### src/rtl/uart_di_host_if.sv
// rtl/uart_di_host_if.sv - UART byte stream and DI bus signals seen by the bridge
interface uart_di_host_if;
  logic [7:0]  rx_data;
  logic        re;
  logic        rx_error;
  logic [7:0]  tx_data;
  logic        tx_we;
  logic        tx_busy;
  logic [15:0] di_term_addr;
  logic [31:0] di_reg_addr;
  logic        di_read_mode;
  logic        di_read_req;
  logic        di_read;
  logic        di_write_mode;
  logic        di_write;
  logic [15:0] di_reg_datai;
  logic [15:0] di_reg_datao;
  logic        di_read_rdy;
  logic        di_write_rdy;
  logic [15:0] di_transfer_status;
  logic        rx_overrun;

  modport master (
    input  rx_data, re, rx_error, tx_busy, di_reg_datao, di_read_rdy, di_write_rdy,
           di_transfer_status,
    output tx_data, tx_we, di_term_addr, di_reg_addr, di_read_mode, di_read_req, di_read,
           di_write_mode, di_write, di_reg_datai, rx_overrun
  );

  modport slave (
    output rx_data, re, rx_error, tx_busy, di_reg_datao, di_read_rdy, di_write_rdy,
           di_transfer_status,
    input  tx_data, tx_we, di_term_addr, di_reg_addr, di_read_mode, di_read_req, di_read,
           di_write_mode, di_write, di_reg_datai, rx_overrun
  );
endinterface

### src/rtl/uart_di_host.sv
// rtl/uart_di_host.sv - UART command-frame parser driving one DI read/write per frame
module uart_di_host #(
  parameter int RDY_TIMEOUT     = 1000,
  parameter int RX_IDLE_TIMEOUT = 50000
) (
  input logic            ifclk,
  input logic            reset,
  uart_di_host_if.master bus_io
);
  localparam int RW = $clog2(RDY_TIMEOUT + 1);
  localparam int IW = $clog2(RX_IDLE_TIMEOUT + 1);
  localparam logic [RW-1:0] RDY_LIM  = RW'(RDY_TIMEOUT);
  localparam logic [IW-1:0] IDLE_LIM = IW'(RX_IDLE_TIMEOUT);
  localparam logic [7:0] OP_WRITE = 8'h57;
  localparam logic [7:0] OP_READ  = 8'h52;

  typedef enum logic [2:0] {
    S_IDLE, S_PARSE, S_DI_RDY, S_DI_STROBE, S_DI_STATUS, S_TX, S_TX_GAP
  } state_t;

  state_t        state_q, state_d;
  logic          is_wr_q, is_wr_d;
  logic [3:0]    cnt_q, cnt_d;
  logic [IW-1:0] idle_tmr_q, idle_tmr_d;
  logic [RW-1:0] rdy_tmr_q, rdy_tmr_d;
  logic [1:0]    tx_idx_q, tx_idx_d;
  logic [15:0]   term_sh_q, term_sh_d, data_sh_q, data_sh_d;
  logic [31:0]   reg_sh_q, reg_sh_d;
  logic [15:0]   term_q, wdata_q, rdata_q, status_q;
  logic [31:0]   reg_q;
  logic          ovr_q;

  logic        rx_ok, last_byte, rdy_match, last_tx, frame_done, rdy_abort;
  logic [31:0] reply;
  logic [1:0]  reply_idx;
  logic [7:0]  tx_byte;
  logic        tx_we_o, rd_mode_o, wr_mode_o, rd_req_o, rd_o, wr_o;
  logic [7:0]  tx_data_o;

  assign rx_ok      = bus_io.re && !bus_io.rx_error;
  assign last_byte  = is_wr_q ? (cnt_q == 4'd8) : (cnt_q == 4'd6);
  assign rdy_match  = is_wr_q ? bus_io.di_write_rdy : bus_io.di_read_rdy;
  assign last_tx    = is_wr_q ? (tx_idx_q == 2'd1) : (tx_idx_q == 2'd3);
  assign frame_done = (state_q == S_PARSE) && rx_ok && last_byte;
  assign rdy_abort  = (state_q == S_DI_RDY) && !((rdy_tmr_q != '0) && rdy_match) &&
                      (rdy_tmr_q == RDY_LIM);
  // Reply is read data then status, LSB first; a write reply skips the data half.
  assign reply      = {status_q, rdata_q};
  assign reply_idx  = is_wr_q ? (tx_idx_q + 2'd2) : tx_idx_q;
  assign tx_byte    = reply[{reply_idx, 3'b000} +: 8];

  always_comb begin
    term_sh_d = term_sh_q;
    reg_sh_d  = reg_sh_q;
    data_sh_d = data_sh_q;
    if (state_q == S_PARSE && rx_ok) begin
      case (cnt_q)
        4'd1:    term_sh_d[7:0]   = bus_io.rx_data;
        4'd2:    term_sh_d[15:8]  = bus_io.rx_data;
        4'd3:    reg_sh_d[7:0]    = bus_io.rx_data;
        4'd4:    reg_sh_d[15:8]   = bus_io.rx_data;
        4'd5:    reg_sh_d[23:16]  = bus_io.rx_data;
        4'd6:    reg_sh_d[31:24]  = bus_io.rx_data;
        4'd7:    data_sh_d[7:0]   = bus_io.rx_data;
        4'd8:    data_sh_d[15:8]  = bus_io.rx_data;
        default: ;
      endcase
    end
  end

  always_ff @(posedge ifclk or posedge reset) begin
    if (reset) begin
      state_q    <= S_IDLE;
      is_wr_q    <= 1'b0;
      cnt_q      <= '0;
      idle_tmr_q <= '0;
      rdy_tmr_q  <= '0;
      tx_idx_q   <= '0;
    end else begin
      state_q    <= state_d;
      is_wr_q    <= is_wr_d;
      cnt_q      <= cnt_d;
      idle_tmr_q <= idle_tmr_d;
      rdy_tmr_q  <= rdy_tmr_d;
      tx_idx_q   <= tx_idx_d;
    end
  end

  always_comb begin
    state_d    = state_q;
    is_wr_d    = is_wr_q;
    cnt_d      = cnt_q;
    idle_tmr_d = '0;
    rdy_tmr_d  = '0;
    tx_idx_d   = tx_idx_q;
    case (state_q)
      S_IDLE: begin
        tx_idx_d = '0;
        if (rx_ok && (bus_io.rx_data == OP_WRITE || bus_io.rx_data == OP_READ)) begin
          is_wr_d = (bus_io.rx_data == OP_WRITE);
          cnt_d   = 4'd1;
          state_d = S_PARSE;
        end
      end
      S_PARSE: begin
        if (bus_io.re && bus_io.rx_error) begin
          cnt_d   = '0;
          state_d = S_IDLE;
        end else if (bus_io.re) begin
          if (last_byte) begin
            cnt_d   = '0;
            state_d = S_DI_RDY;
          end else begin
            cnt_d = cnt_q + 4'd1;
          end
        end else if (idle_tmr_q == IDLE_LIM) begin
          cnt_d   = '0;
          state_d = S_IDLE;
        end else begin
          idle_tmr_d = idle_tmr_q + IW'(1);
        end
      end
      S_DI_RDY: begin
        if ((rdy_tmr_q != '0) && rdy_match) begin
          state_d = S_DI_STROBE;
        end else if (rdy_tmr_q == RDY_LIM) begin
          state_d = S_TX;
        end else begin
          rdy_tmr_d = rdy_tmr_q + RW'(1);
        end
      end
      S_DI_STROBE: state_d = S_DI_STATUS;
      S_DI_STATUS: state_d = S_TX;
      S_TX: begin
        if (!bus_io.tx_busy) state_d = S_TX_GAP;
      end
      S_TX_GAP: begin
        if (last_tx) begin
          tx_idx_d = '0;
          state_d  = S_IDLE;
        end else begin
          tx_idx_d = tx_idx_q + 2'd1;
          state_d  = S_TX;
        end
      end
      default: state_d = S_IDLE;
    endcase
  end

  // Outputs change only when a frame completes, so aborted frames leave them untouched.
  always_ff @(posedge ifclk or posedge reset) begin
    if (reset) begin
      term_sh_q <= '0;
      reg_sh_q  <= '0;
      data_sh_q <= '0;
      term_q    <= '0;
      reg_q     <= '0;
      wdata_q   <= '0;
      rdata_q   <= '0;
      status_q  <= '0;
      ovr_q     <= 1'b0;
    end else begin
      term_sh_q <= term_sh_d;
      reg_sh_q  <= reg_sh_d;
      data_sh_q <= data_sh_d;
      if (frame_done) begin
        term_q <= term_sh_d;
        reg_q  <= reg_sh_d;
        if (is_wr_q) wdata_q <= data_sh_d;
      end
      if (rdy_abort) begin
        rdata_q  <= '0;
        status_q <= 16'hFFFF;
      end
      if (state_q == S_DI_STROBE && !is_wr_q) rdata_q <= bus_io.di_reg_datao;
      if (state_q == S_DI_STATUS) status_q <= bus_io.di_transfer_status;
      ovr_q <= bus_io.re && !(state_q == S_IDLE || state_q == S_PARSE);
    end
  end

  always_comb begin
    rd_mode_o = 1'b0;
    wr_mode_o = 1'b0;
    rd_req_o  = 1'b0;
    rd_o      = 1'b0;
    wr_o      = 1'b0;
    tx_we_o   = 1'b0;
    tx_data_o = 8'h00;
    case (state_q)
      S_DI_RDY: begin
        rd_mode_o = !is_wr_q;
        wr_mode_o = is_wr_q;
        rd_req_o  = !is_wr_q && (rdy_tmr_q == '0);
      end
      S_DI_STROBE: begin
        rd_mode_o = !is_wr_q;
        wr_mode_o = is_wr_q;
        rd_o      = !is_wr_q;
        wr_o      = is_wr_q;
      end
      S_DI_STATUS: begin
        rd_mode_o = !is_wr_q;
        wr_mode_o = is_wr_q;
      end
      S_TX: begin
        tx_we_o   = !bus_io.tx_busy;
        tx_data_o = bus_io.tx_busy ? 8'h00 : tx_byte;
      end
      default: ;
    endcase
  end

  assign bus_io.tx_data       = tx_data_o;
  assign bus_io.tx_we         = tx_we_o;
  assign bus_io.di_term_addr  = term_q;
  assign bus_io.di_reg_addr   = reg_q;
  assign bus_io.di_reg_datai  = wdata_q;
  assign bus_io.di_read_mode  = rd_mode_o;
  assign bus_io.di_read_req   = rd_req_o;
  assign bus_io.di_read       = rd_o;
  assign bus_io.di_write_mode = wr_mode_o;
  assign bus_io.di_write      = wr_o;
  assign bus_io.rx_overrun    = ovr_q;
endmodule
### src/flat_wrapper.sv
// flat-port wrapper written by rule: the top's interface ports become plain ports
module uart_di_host_flat 
#(
  parameter int RDY_TIMEOUT     = 1000,
  parameter int RX_IDLE_TIMEOUT = 50000
)
  (ifclk, reset, bus_io_rx_data, bus_io_re, bus_io_rx_error, bus_io_tx_busy, bus_io_di_reg_datao, bus_io_di_read_rdy, bus_io_di_write_rdy, bus_io_di_transfer_status, bus_io_tx_data, bus_io_tx_we, bus_io_di_term_addr, bus_io_di_reg_addr, bus_io_di_read_mode, bus_io_di_read_req, bus_io_di_read, bus_io_di_write_mode, bus_io_di_write, bus_io_di_reg_datai, bus_io_rx_overrun);
  uart_di_host_if bus_io_i ();
  input logic ifclk;
  input logic reset;
  input wire logic [$bits(bus_io_i.rx_data)-1:0] bus_io_rx_data;
  input wire logic [$bits(bus_io_i.re)-1:0] bus_io_re;
  input wire logic [$bits(bus_io_i.rx_error)-1:0] bus_io_rx_error;
  input wire logic [$bits(bus_io_i.tx_busy)-1:0] bus_io_tx_busy;
  input wire logic [$bits(bus_io_i.di_reg_datao)-1:0] bus_io_di_reg_datao;
  input wire logic [$bits(bus_io_i.di_read_rdy)-1:0] bus_io_di_read_rdy;
  input wire logic [$bits(bus_io_i.di_write_rdy)-1:0] bus_io_di_write_rdy;
  input wire logic [$bits(bus_io_i.di_transfer_status)-1:0] bus_io_di_transfer_status;
  output wire logic [$bits(bus_io_i.tx_data)-1:0] bus_io_tx_data;
  output wire logic [$bits(bus_io_i.tx_we)-1:0] bus_io_tx_we;
  output wire logic [$bits(bus_io_i.di_term_addr)-1:0] bus_io_di_term_addr;
  output wire logic [$bits(bus_io_i.di_reg_addr)-1:0] bus_io_di_reg_addr;
  output wire logic [$bits(bus_io_i.di_read_mode)-1:0] bus_io_di_read_mode;
  output wire logic [$bits(bus_io_i.di_read_req)-1:0] bus_io_di_read_req;
  output wire logic [$bits(bus_io_i.di_read)-1:0] bus_io_di_read;
  output wire logic [$bits(bus_io_i.di_write_mode)-1:0] bus_io_di_write_mode;
  output wire logic [$bits(bus_io_i.di_write)-1:0] bus_io_di_write;
  output wire logic [$bits(bus_io_i.di_reg_datai)-1:0] bus_io_di_reg_datai;
  output wire logic [$bits(bus_io_i.rx_overrun)-1:0] bus_io_rx_overrun;
  assign bus_io_i.rx_data = bus_io_rx_data;
  assign bus_io_i.re = bus_io_re;
  assign bus_io_i.rx_error = bus_io_rx_error;
  assign bus_io_i.tx_busy = bus_io_tx_busy;
  assign bus_io_i.di_reg_datao = bus_io_di_reg_datao;
  assign bus_io_i.di_read_rdy = bus_io_di_read_rdy;
  assign bus_io_i.di_write_rdy = bus_io_di_write_rdy;
  assign bus_io_i.di_transfer_status = bus_io_di_transfer_status;
  assign bus_io_tx_data = bus_io_i.tx_data;
  assign bus_io_tx_we = bus_io_i.tx_we;
  assign bus_io_di_term_addr = bus_io_i.di_term_addr;
  assign bus_io_di_reg_addr = bus_io_i.di_reg_addr;
  assign bus_io_di_read_mode = bus_io_i.di_read_mode;
  assign bus_io_di_read_req = bus_io_i.di_read_req;
  assign bus_io_di_read = bus_io_i.di_read;
  assign bus_io_di_write_mode = bus_io_i.di_write_mode;
  assign bus_io_di_write = bus_io_i.di_write;
  assign bus_io_di_reg_datai = bus_io_i.di_reg_datai;
  assign bus_io_rx_overrun = bus_io_i.rx_overrun;
  uart_di_host #(.RDY_TIMEOUT(RDY_TIMEOUT), .RX_IDLE_TIMEOUT(RX_IDLE_TIMEOUT)) u_core (.ifclk(ifclk), .reset(reset), .bus_io(bus_io_i));
endmodule
### config.mk
export PLATFORM = asap7
export DESIGN_NAME = uart_di_host_flat
export DESIGN_NICKNAME = d
export VERILOG_FILES = /design/src/rtl/uart_di_host_if.sv /design/src/rtl/uart_di_host.sv /design/src/flat_wrapper.sv
export SDC_FILE = /design/constraint.sdc
export NUM_CORES = 1
export LEC_CHECK = 0
export BUFFER_PORTS_ARGS = -buffer_cell BUFx2_ASAP7_75t_R
export CAP_MARGIN = 10
export CORE_UTILIZATION = 59
export CORNER = BC
export CTS_CLUSTER_DIAMETER = 40
export DETAILED_ROUTE_END_ITERATION = 7
export PLACE_DENSITY = 0.82
export SLEW_MARGIN = 10
export SYNTH_ARGS = -nofsm -noshare
export SYNTH_HDL_FRONTEND = slang
export SYNTH_SLANG_ARGS = --single-unit
### constraint.sdc
# times in ps, capacitances in fF
create_clock -name ifclk -period 540 [get_ports ifclk]
set_input_delay 81 -clock ifclk [delete_from_list [all_inputs] [get_ports ifclk]]
set_output_delay 81 -clock ifclk [all_outputs]
set_load 1 [all_outputs]
==> run summary, run 1 <==
The starting density of the core is about three fifths. The longest individual stage delay on the worst path came out at approximately 90 ps. In this run the count of I/O pins placed on the die edge is about 130.

The number of vias per cell came out at approximately 7. In this run the critical register-to-register path is launched from u_core.state_q[0]$_DFFE_PP0P_. The register area came out at about 70 µm². Buffers inserted to repair hold after CTS numbered 0. For this design the ratio of total power to cell area is about 9000 nW/µm². The cell area reported after detailed placement is 147.1 µm². The floorplan die width is around 17 µm. The synthesized netlist occupies a cell area of 130.2 µm². The endpoint of the worst-slack reg-to-reg timing path is u_core.bus_io.di_reg_addr[20]$_DFFE_PP0P_. In this run the core area contains 54 standard-cell rows. The routed wirelength normalized by instance count is 2.030 µm.

The global-route total usage across every layer is between 10% and 20%. The final count of negative-setup-slack endpoints came out at 0. The worst setup path is launched from a flop.

The area of all placed cells without fillers is about 150 µm². The flop and latch count out of synthesis is between 150 and 200. The sum of net half-perimeters after detailed placement is roughly 1800 µm. The total leakage power came out at ~0.075 µW.

Static timing analysis puts the maximum clock frequency at between 2000 and 2500 MHz. The run finished with clean final reports. By area the synthesized netlist is led by DFFASRHQNx1_ASAP7_75t_R (55%), AO21x1_ASAP7_75t_R (7.9%), OA21x2_ASAP7_75t_R (6.1%).

The share of async-settable or async-resettable flops after synthesis came out at 100.0%. The die extent in y is approximately 17 µm. The largest individual stage delay along the critical path comes from the cell AND3x1_ASAP7_75t_R.

The number of buffers inserted to repair setup after CTS is 0. The signal arrival time at the worst endpoint is 338 ps. The tool flagged a number of max-cap violations equal to 0.

The via count of the first global-routing pass came out at ~8.0k. The worst setup path is captured at an output pin. By instance count, the leading cell after synthesis is DFFASRHQNx1_ASAP7_75t_R. The final critical path takes up approximately 78% of the cycle.

For the worst flop-to-flop path, the logic depth is 7. The number of gates given a new drive strength after cts came out at 0. The Yosys warning count came out at 1.

The wire length of the first global-routing pass is 4048 µm. The area of the multi-input gates came out at a little under 50 µm². The worst voltage drop across the vdd grid is between 3 and 4 mV. For the pin with the worst max-slew slack, the measured transition is 171.8 ps. TritonCTS built the clock tree.

After clock tree synthesis, the clock-pin slew on the worst setup and hold paths is between 15 and 20 ps. CTS built an H-tree with a depth of 4. Entering global routing, the biggest net connects 57 pins. After detailed routing, the M4 layer carries around 300 µm of wire. Clock tree synthesis selected as its root buffer the cell BUFx4_ASAP7_75t_R.

The non-filler instance count after layout is about 1.3k. The post-synthesis cell count is ~850. The critical path data required time is around 460 ps.

The length of the first detailed-routing pass in iterations came out at 4. The overall die area is between 200 and 300 µm². The clock latency on the worst-skew pair came out at about 64 ps.

The average cell area after synthesis is around 0.15 µm². The routed length on M2 came out at ~840 µm. The number of pins with negative max-slew slack in the final report was 0. The count of unresolved DRC violations after routing is 0. The final clock skew came out at 4.364 ps.

The number of DRC markers in iteration 0 is ~300. The final antenna diode count is 0. Counting the buffers created by CTS gives 17.

The worst hold path begins at bus_io_di_transfer_status[4]. The total routed wirelength is approximately 2500 µm. The worst pin sits at a relative slew slack of a little under half.

The leftover overflow at the end of global routing is 0. The maximum fanout along the worst path is 18. By startpoint and endpoint, the worst setup path is classified as flop to output pin. The cell total after placement is ~1.2k. The area overhead of the layout relative to synthesis came out at 17.02%. At the end of the flow, the number of nets in the layout was 1,180.

The flop-to-flop setup slack is between 150 and 200 ps. DFFASRHQNx1_ASAP7_75t_R takes more of the synthesized area than any other cell. Setup repair after global routing left no endpoint under its margin. In this run, distinct cell masters in the synthesized netlist total 30. By count the netlist is led by DFFASRHQNx1_ASAP7_75t_R (189), INVx1_ASAP7_75t_R (122), AO21x1_ASAP7_75t_R (118). In the synthesized netlist the dominant register cell turns out to be DFFASRHQNx1_ASAP7_75t_R. Across all layers, the routed design uses just under 9k vias.

The min-delay analysis places its worst path in the category input port to flop. The final critical delay including setup and external delays came out at 418.6 ps. The worst hold path terminates at u_core.status_q[4]$_DFFE_PP0P_.

The quantity of I/O buffers inserted on ports is roughly 130. The final weighted congestion of routability-driven global placement came out at about 0.55. The routed length on M3 came out at around 1300 µm. After synthesis, flip-flops and latches occupy roughly 55% of the total area. The maximum buffer depth of the clock tree is 2.

The final-layout fill cell count is 1,075. The number of failing hold endpoints at the final stage was 0. The placeable core region came out at between 200 and 250 µm². The signal on the critical path passes through INVx1 -> AND3x1 -> INVx1 -> AOI21x1 -> BUFx2. The area share of the largest cell type after synthesis came out at 55.05%. By instance count, the cell type seen most on the critical path is INVx1_ASAP7_75t_R.

The worst hold path was traced through 3 stages. In this run the top signal layer used is M5. The number of routed nets with antenna violations is 0. The accumulated negative setup slack is 0 ps. The ratio of cells with drive above 1 in the final layout came out at approximately a quarter. The clock net in this run drives a total of roughly 190 sinks.
sequential cells by signal (all words and copies together) (netlist names):
signal	flops
u_core.term_sh_q	16
u_core.data_sh_q	8
u_core.idle_tmr_q	16
u_core.state_q	3
u_core.is_wr_q	1
u_core.bus_io.rx_overrun	1
u_core.cnt_q	4
u_core.rdy_tmr_q	10
u_core.bus_io.di_term_addr	16
u_core.bus_io.di_reg_addr	32
u_core.status_q	16
u_core.rdata_q	16
u_core.bus_io.di_reg_datai	16
u_core.reg_sh_q	32
u_core.tx_idx_q	2
stage by stage:
step | total power (µW) | hold WS, ps | utilization [%] | setup slack [ps]
6_report | 1366 | 27.10 | 70.60 | 121.4
5_1_grt | 1406 | 23.86 | 70.60 | 112.3
4_1_cts | 1365 | 25.72 | 70.60 | 126.5
3_5_place_dp | 948.4 | 36.73 | 68.17 | 175.5
3_3_place_gp | 942.4 | 36.15 | 68.02 | 182.6
2_1_floorplan | 905.4 | 35.20 | - | 102.2
report_power, final:
part | leakage (µW) | switching, µW | internal, µW
clock | 0.00457 | 200 | 223
combinational | 0.0488 | 204 | 168
sequential | 0.0211 | 67.8 | 504
per-layer routing:
| metal | up-vias | track usage, % |
|---|---|---|
| M1 | 3203 | - |
| M2 | 4851 | 25.84 |
| M3 | 690 | 23.10 |
| M4 | 81 | 2.798 |
| M5 | 0 | 2.683 |
| M6 | 0 | 0 |
| M7 | - | 0 |
layout by cell type (no fill, tap or decap), types with 17 or more instances in the layout:
master                     n
DFFASRHQNx1_ASAP7_75t_R  189
TIEHIx1_ASAP7_75t_R      189
BUFx2_ASAP7_75t_R        126
INVx1_ASAP7_75t_R        121
AO21x1_ASAP7_75t_R       118
OA21x2_ASAP7_75t_R        78
NAND2x1_ASAP7_75t_R       55
NOR2x1_ASAP7_75t_R        45
AND3x1_ASAP7_75t_R        35
AO22x1_ASAP7_75t_R        17
worst max-delay path, delay by kind of cell (launching register included):
| kind | cells | cell delay [ps] |
|---|---|---|
| buffers and inverters | 3 | 83 |
| AO/OA/AOI/OAI | 1 | 15 |
| AND/OR/NAND/NOR | 1 | 90 |
| flip-flops | 1 | 75 |
area by class of cell:
| class | count | area share (%) |
|---|---|---|
| Tie cell | 189 | 5.428 |
| Inverter | 122 | 3.523 |
| Multi-Input combinational cell | 482 | 31.84 |
| Tap cell | 108 | 2.068 |
| Timing Repair Buffer | 132 | 6.653 |
| Clock buffer | 21 | 2.680 |
| Clock inverter | 11 | 0.7658 |
| Sequential cell | 189 | 47.04 |
cell families after synthesis:
logic type	synth area share [%]
AOI/OAI and AO/OA	21.84
xor gates and xnor gates	0.9858
buffers and inverters	7.662
DFF	55.05
other	0.03361
and+or+nand+nor	14.43
how the worst max path moves through the flow:
| stage | slack [ps] | end | startpoint |
|---|---|---|---|
| 2_1_floorplan | 102 | u_core.bus_io.di_reg_addr[0]$_DFFE_PP0P_ | reset |
| 3_3_place_gp | 183 | u_core.bus_io.di_reg_addr[14]$_DFFE_PP0P_ | u_core.state_q[0]$_DFFE_PP0P_ |
| 3_5_place_dp | 176 | u_core.bus_io.di_reg_addr[17]$_DFFE_PP0P_ | u_core.state_q[0]$_DFFE_PP0P_ |
| 4_1_cts | 127 | bus_io_di_read_mode | u_core.state_q[2]$_DFFE_PP0P_ |
| 5_1_grt | 112 | bus_io_di_read_mode | u_core.state_q[2]$_DFFE_PP0P_ |
| 6_report | 121 | bus_io_di_read_mode | u_core.state_q[2]$_DFFE_PP0P_ |
Note: power is estimated with default switching activity, not from simulation.
==> run 2, diff against run 1 <==
Clock period 540 ps to 390 ps, I/O delays scaled along.
==> run summary, run 2 (synthesis gave the netlist of run 1 again) <==
The number of pins with negative max-slew slack in the final report came to 0 (unchanged). The routed length on M2 is 829 µm (-1.3%). The area of all placed cells without fillers came out at 152.3 µm² (unchanged). The global-route total usage across every layer came to 10.92% (-0.17 points). The clock sink count came out at 189 (unchanged). The total CTS buffers came out at 17 (unchanged). The post-route worst setup slack is 44.40 ps (-76.95 ps). Signal routing reaches up to M5.

The final critical path takes up between 80% and 90% of the cycle. The final weighted congestion of routability-driven global placement came out at 0.5451 (-1.1%). The count of hold buffers inserted by post-cts repair is 0 (unchanged). The routed wirelength normalized by instance count is 2.006 µm (-1.2%). For the finished layout, the period the worst path requires is ~350 ps. The ratio of cells with drive above 1 in the final layout is 25.98% (+0.065 points). The sum of net half-perimeters after detailed placement came out at 1726 µm (-2.0%). The number of buffers inserted to repair setup after CTS is 0 (unchanged). The overall power after layout came to 1883 µW (+38%). The worst setup path is launched from a flop.

The die extent in y is 16.85 µm (unchanged). The number of levels in the clock H-tree is 4 (unchanged). The quantity of I/O buffers inserted on ports is 125 (unchanged). The placeable core region came out at 215.7 µm² (unchanged). The pin count of the biggest net entering global routing came to 79 (+39%).

Setup repair after global routing left no endpoint under its margin. The area overhead of the layout relative to synthesis came out at 17.02% (unchanged). In the layout the commonest cells are DFFASRHQNx1_ASAP7_75t_R (189), TIEHIx1_ASAP7_75t_R (189), BUFx2_ASAP7_75t_R (127), INVx1_ASAP7_75t_R (121), AO21x1_ASAP7_75t_R (118). The via count of the first global-routing pass came out at 8,017 (-0.36%). The number of failing hold endpoints at the final stage was 0 (unchanged). The root buffer cell chosen for the clock tree is BUFx4_ASAP7_75t_R. The final count of negative-setup-slack endpoints is 0 (unchanged). The worst setup slack after placement came to 87.12 ps (-88.42 ps). The maximum fanout along the worst path came out at 34 (+16).

The final antenna diode count is 0 (unchanged). The fmax came out at between 2000 and 3000 MHz. The total leakage power is 0.07424 µW (-0.43%). The worst voltage drop across the vdd grid is 4.656 mV (+36%). The wire length of the first global-routing pass came out at 4036 µm (-0.30%). The amount of wire on M4 after detailed routing came out at 302 µm (-0.33%). The total routed wirelength is 2518 µm (-1.1%). The normalized max-slew margin is 44.20% (-2.1 points). The number of routed nets with antenna violations came out at 0 (unchanged).

The starting density of the core came to 60.33% (unchanged). The cell area reported after detailed placement came out at 147.0 µm² (about the same). The worst setup path is captured at an output pin.

TritonCTS built the clock tree. The number of maximum-capacitance constraint violations is 0 (unchanged). The cell depth of the worst hold path was 3 (unchanged). The cell depth of the worst flop-to-flop path is 8 (+1).

The count of unresolved DRC violations after routing came out at 0 (unchanged). The net count reported at finish came out at 1,182 (+0.17%). The signal arrival time at the worst endpoint came out at 287 ps (-51 ps).

The critical path data required time is 332 ps (-128 ps). The kind of critical path is flop to output pin. The total number of placement rows was 54 (unchanged).

The leftover overflow at the end of global routing came out at 0 (unchanged). The final clock skew is 4.254 ps (-0.1094 ps). In this run the worst hold path is classified as input port to flop. The floorplan die width came out at 16.85 µm (unchanged). The overall die area is 284.0 µm² (unchanged).

The number of top-level pins is 126 (unchanged). The number of vias per cell came out at 7.006 (-0.44%). The actual slew at the worst max-slew pin came to 178.5 ps (+6.724 ps). The routed length on M3 is 1305 µm (-2.0%). The clock latency on the worst-skew pair came out at 63 ps (about the same). The maximum buffer depth of the clock tree came out at 2 (unchanged). The number of gates given a new drive strength after cts is 0 (unchanged). The number of DRC markers in iteration 0 came out at 194 (-36%). The total number of vias came to 8,793 (-0.36%). The run finished with clean final reports. The length of the first detailed-routing pass in iterations is 4 (unchanged). The accumulated negative setup slack is 0 ps (unchanged). The total power per unit cell area was 12,360 nW/µm² (+38%).

The clock transition at the register clock pins on the worst setup and hold paths after CTS was 16 ps (about the same).
run 2: cell types whose count changed in the layout (fill, tap and decap cells not counted):
cell | previous run | this run
INVx4_ASAP7_75t_R | 2 | 3
INVx3_ASAP7_75t_R | 6 | 3
BUFx16f_ASAP7_75t_R | 1 | 0
BUFx3_ASAP7_75t_R | 3 | 7
BUFx8_ASAP7_75t_R | 1 | 0
BUFx2_ASAP7_75t_R | 126 | 127
CKINVDCx6p67_ASAP7_75t_R | 0 | 1
BUFx6f_ASAP7_75t_R | 3 | 2
run 2: stage by stage:
step | util (%) | std cells | hold WS [ps]
final | 70.60 | 1255 | 3.725
after global routing | 70.60 | 1255 | 1.121
after CTS | 70.60 | 1255 | 3.995
after detailed placement | 68.12 | 1224 | 36.56
after global placement | 68.12 | 1224 | 36.15
after floorplan | - | 1042 | 35.20
run 2: critical path, cell delays in order, from the launching register on:
cell	delay [ps]
DFFASRHQNx1_ASAP7_75t_R	69
XOR2x2_ASAP7_75t_R	77
NAND2x1_ASAP7_75t_R	10
OA211x2_ASAP7_75t_R	29
OA21x2_ASAP7_75t_R	18
BUFx2_ASAP7_75t_R	14
run 2: layout make-up:
class | instances | area [µm²]
tap | 108 | 3.149
fill | 1087 | 63.42
clock buffer | 21 | 3.980
inverter | 122 | 5.380
tie | 189 | 8.267
multi-input combinational | 482 | 48.49
sequential | 189 | 71.65
timing repair buffer | 134 | 10.02
clock inverter | 10 | 1.371
run 2: path summary, 6_finish.rpt:
check / startpoint / end / slack, ps
setup / recovery: u_core.is_wr_q$_DFFE_PP0P_ / bus_io_tx_data[5] / 44
hold / removal: bus_io_di_transfer_status[11] / u_core.status_q[11]$_DFFE_PP0P_ / 4
setup reg to reg: u_core.state_q[0]$_DFFE_PP0P_ / u_core.bus_io.di_term_addr[8]$_DFFE_PP0P_ / 78
hold reg to reg: u_core.reg_sh_q[28]$_DFF_PP0_ / u_core.reg_sh_q[28]$_DFF_PP0_ / 37
max in group asynchronous: reset / u_core.rdata_q[2]$_DFFE_PP0P_ / 269
min in group asynchronous: reset / u_core.bus_io.di_term_addr[14]$_DFFE_PP0P_ / 9
run 2: metal layers:
layer | up-vias | global-route usage (%)
M7 | - | 0
M5 | 0 | 2.984
M4 | 95 | 3.103
M2 | 4852 | 24.95
M1 | 3206 | -
M3 | 640 | 22.63
M6 | 0 | 0
run 2: power breakdown:
group | switching [µW] | total (µW) | internal, µW
clock network | 280 | 580 | 300
logic | 290 | 520 | 231
registers | 84.5 | 782 | 698
total | 654 | 1880 | 1230
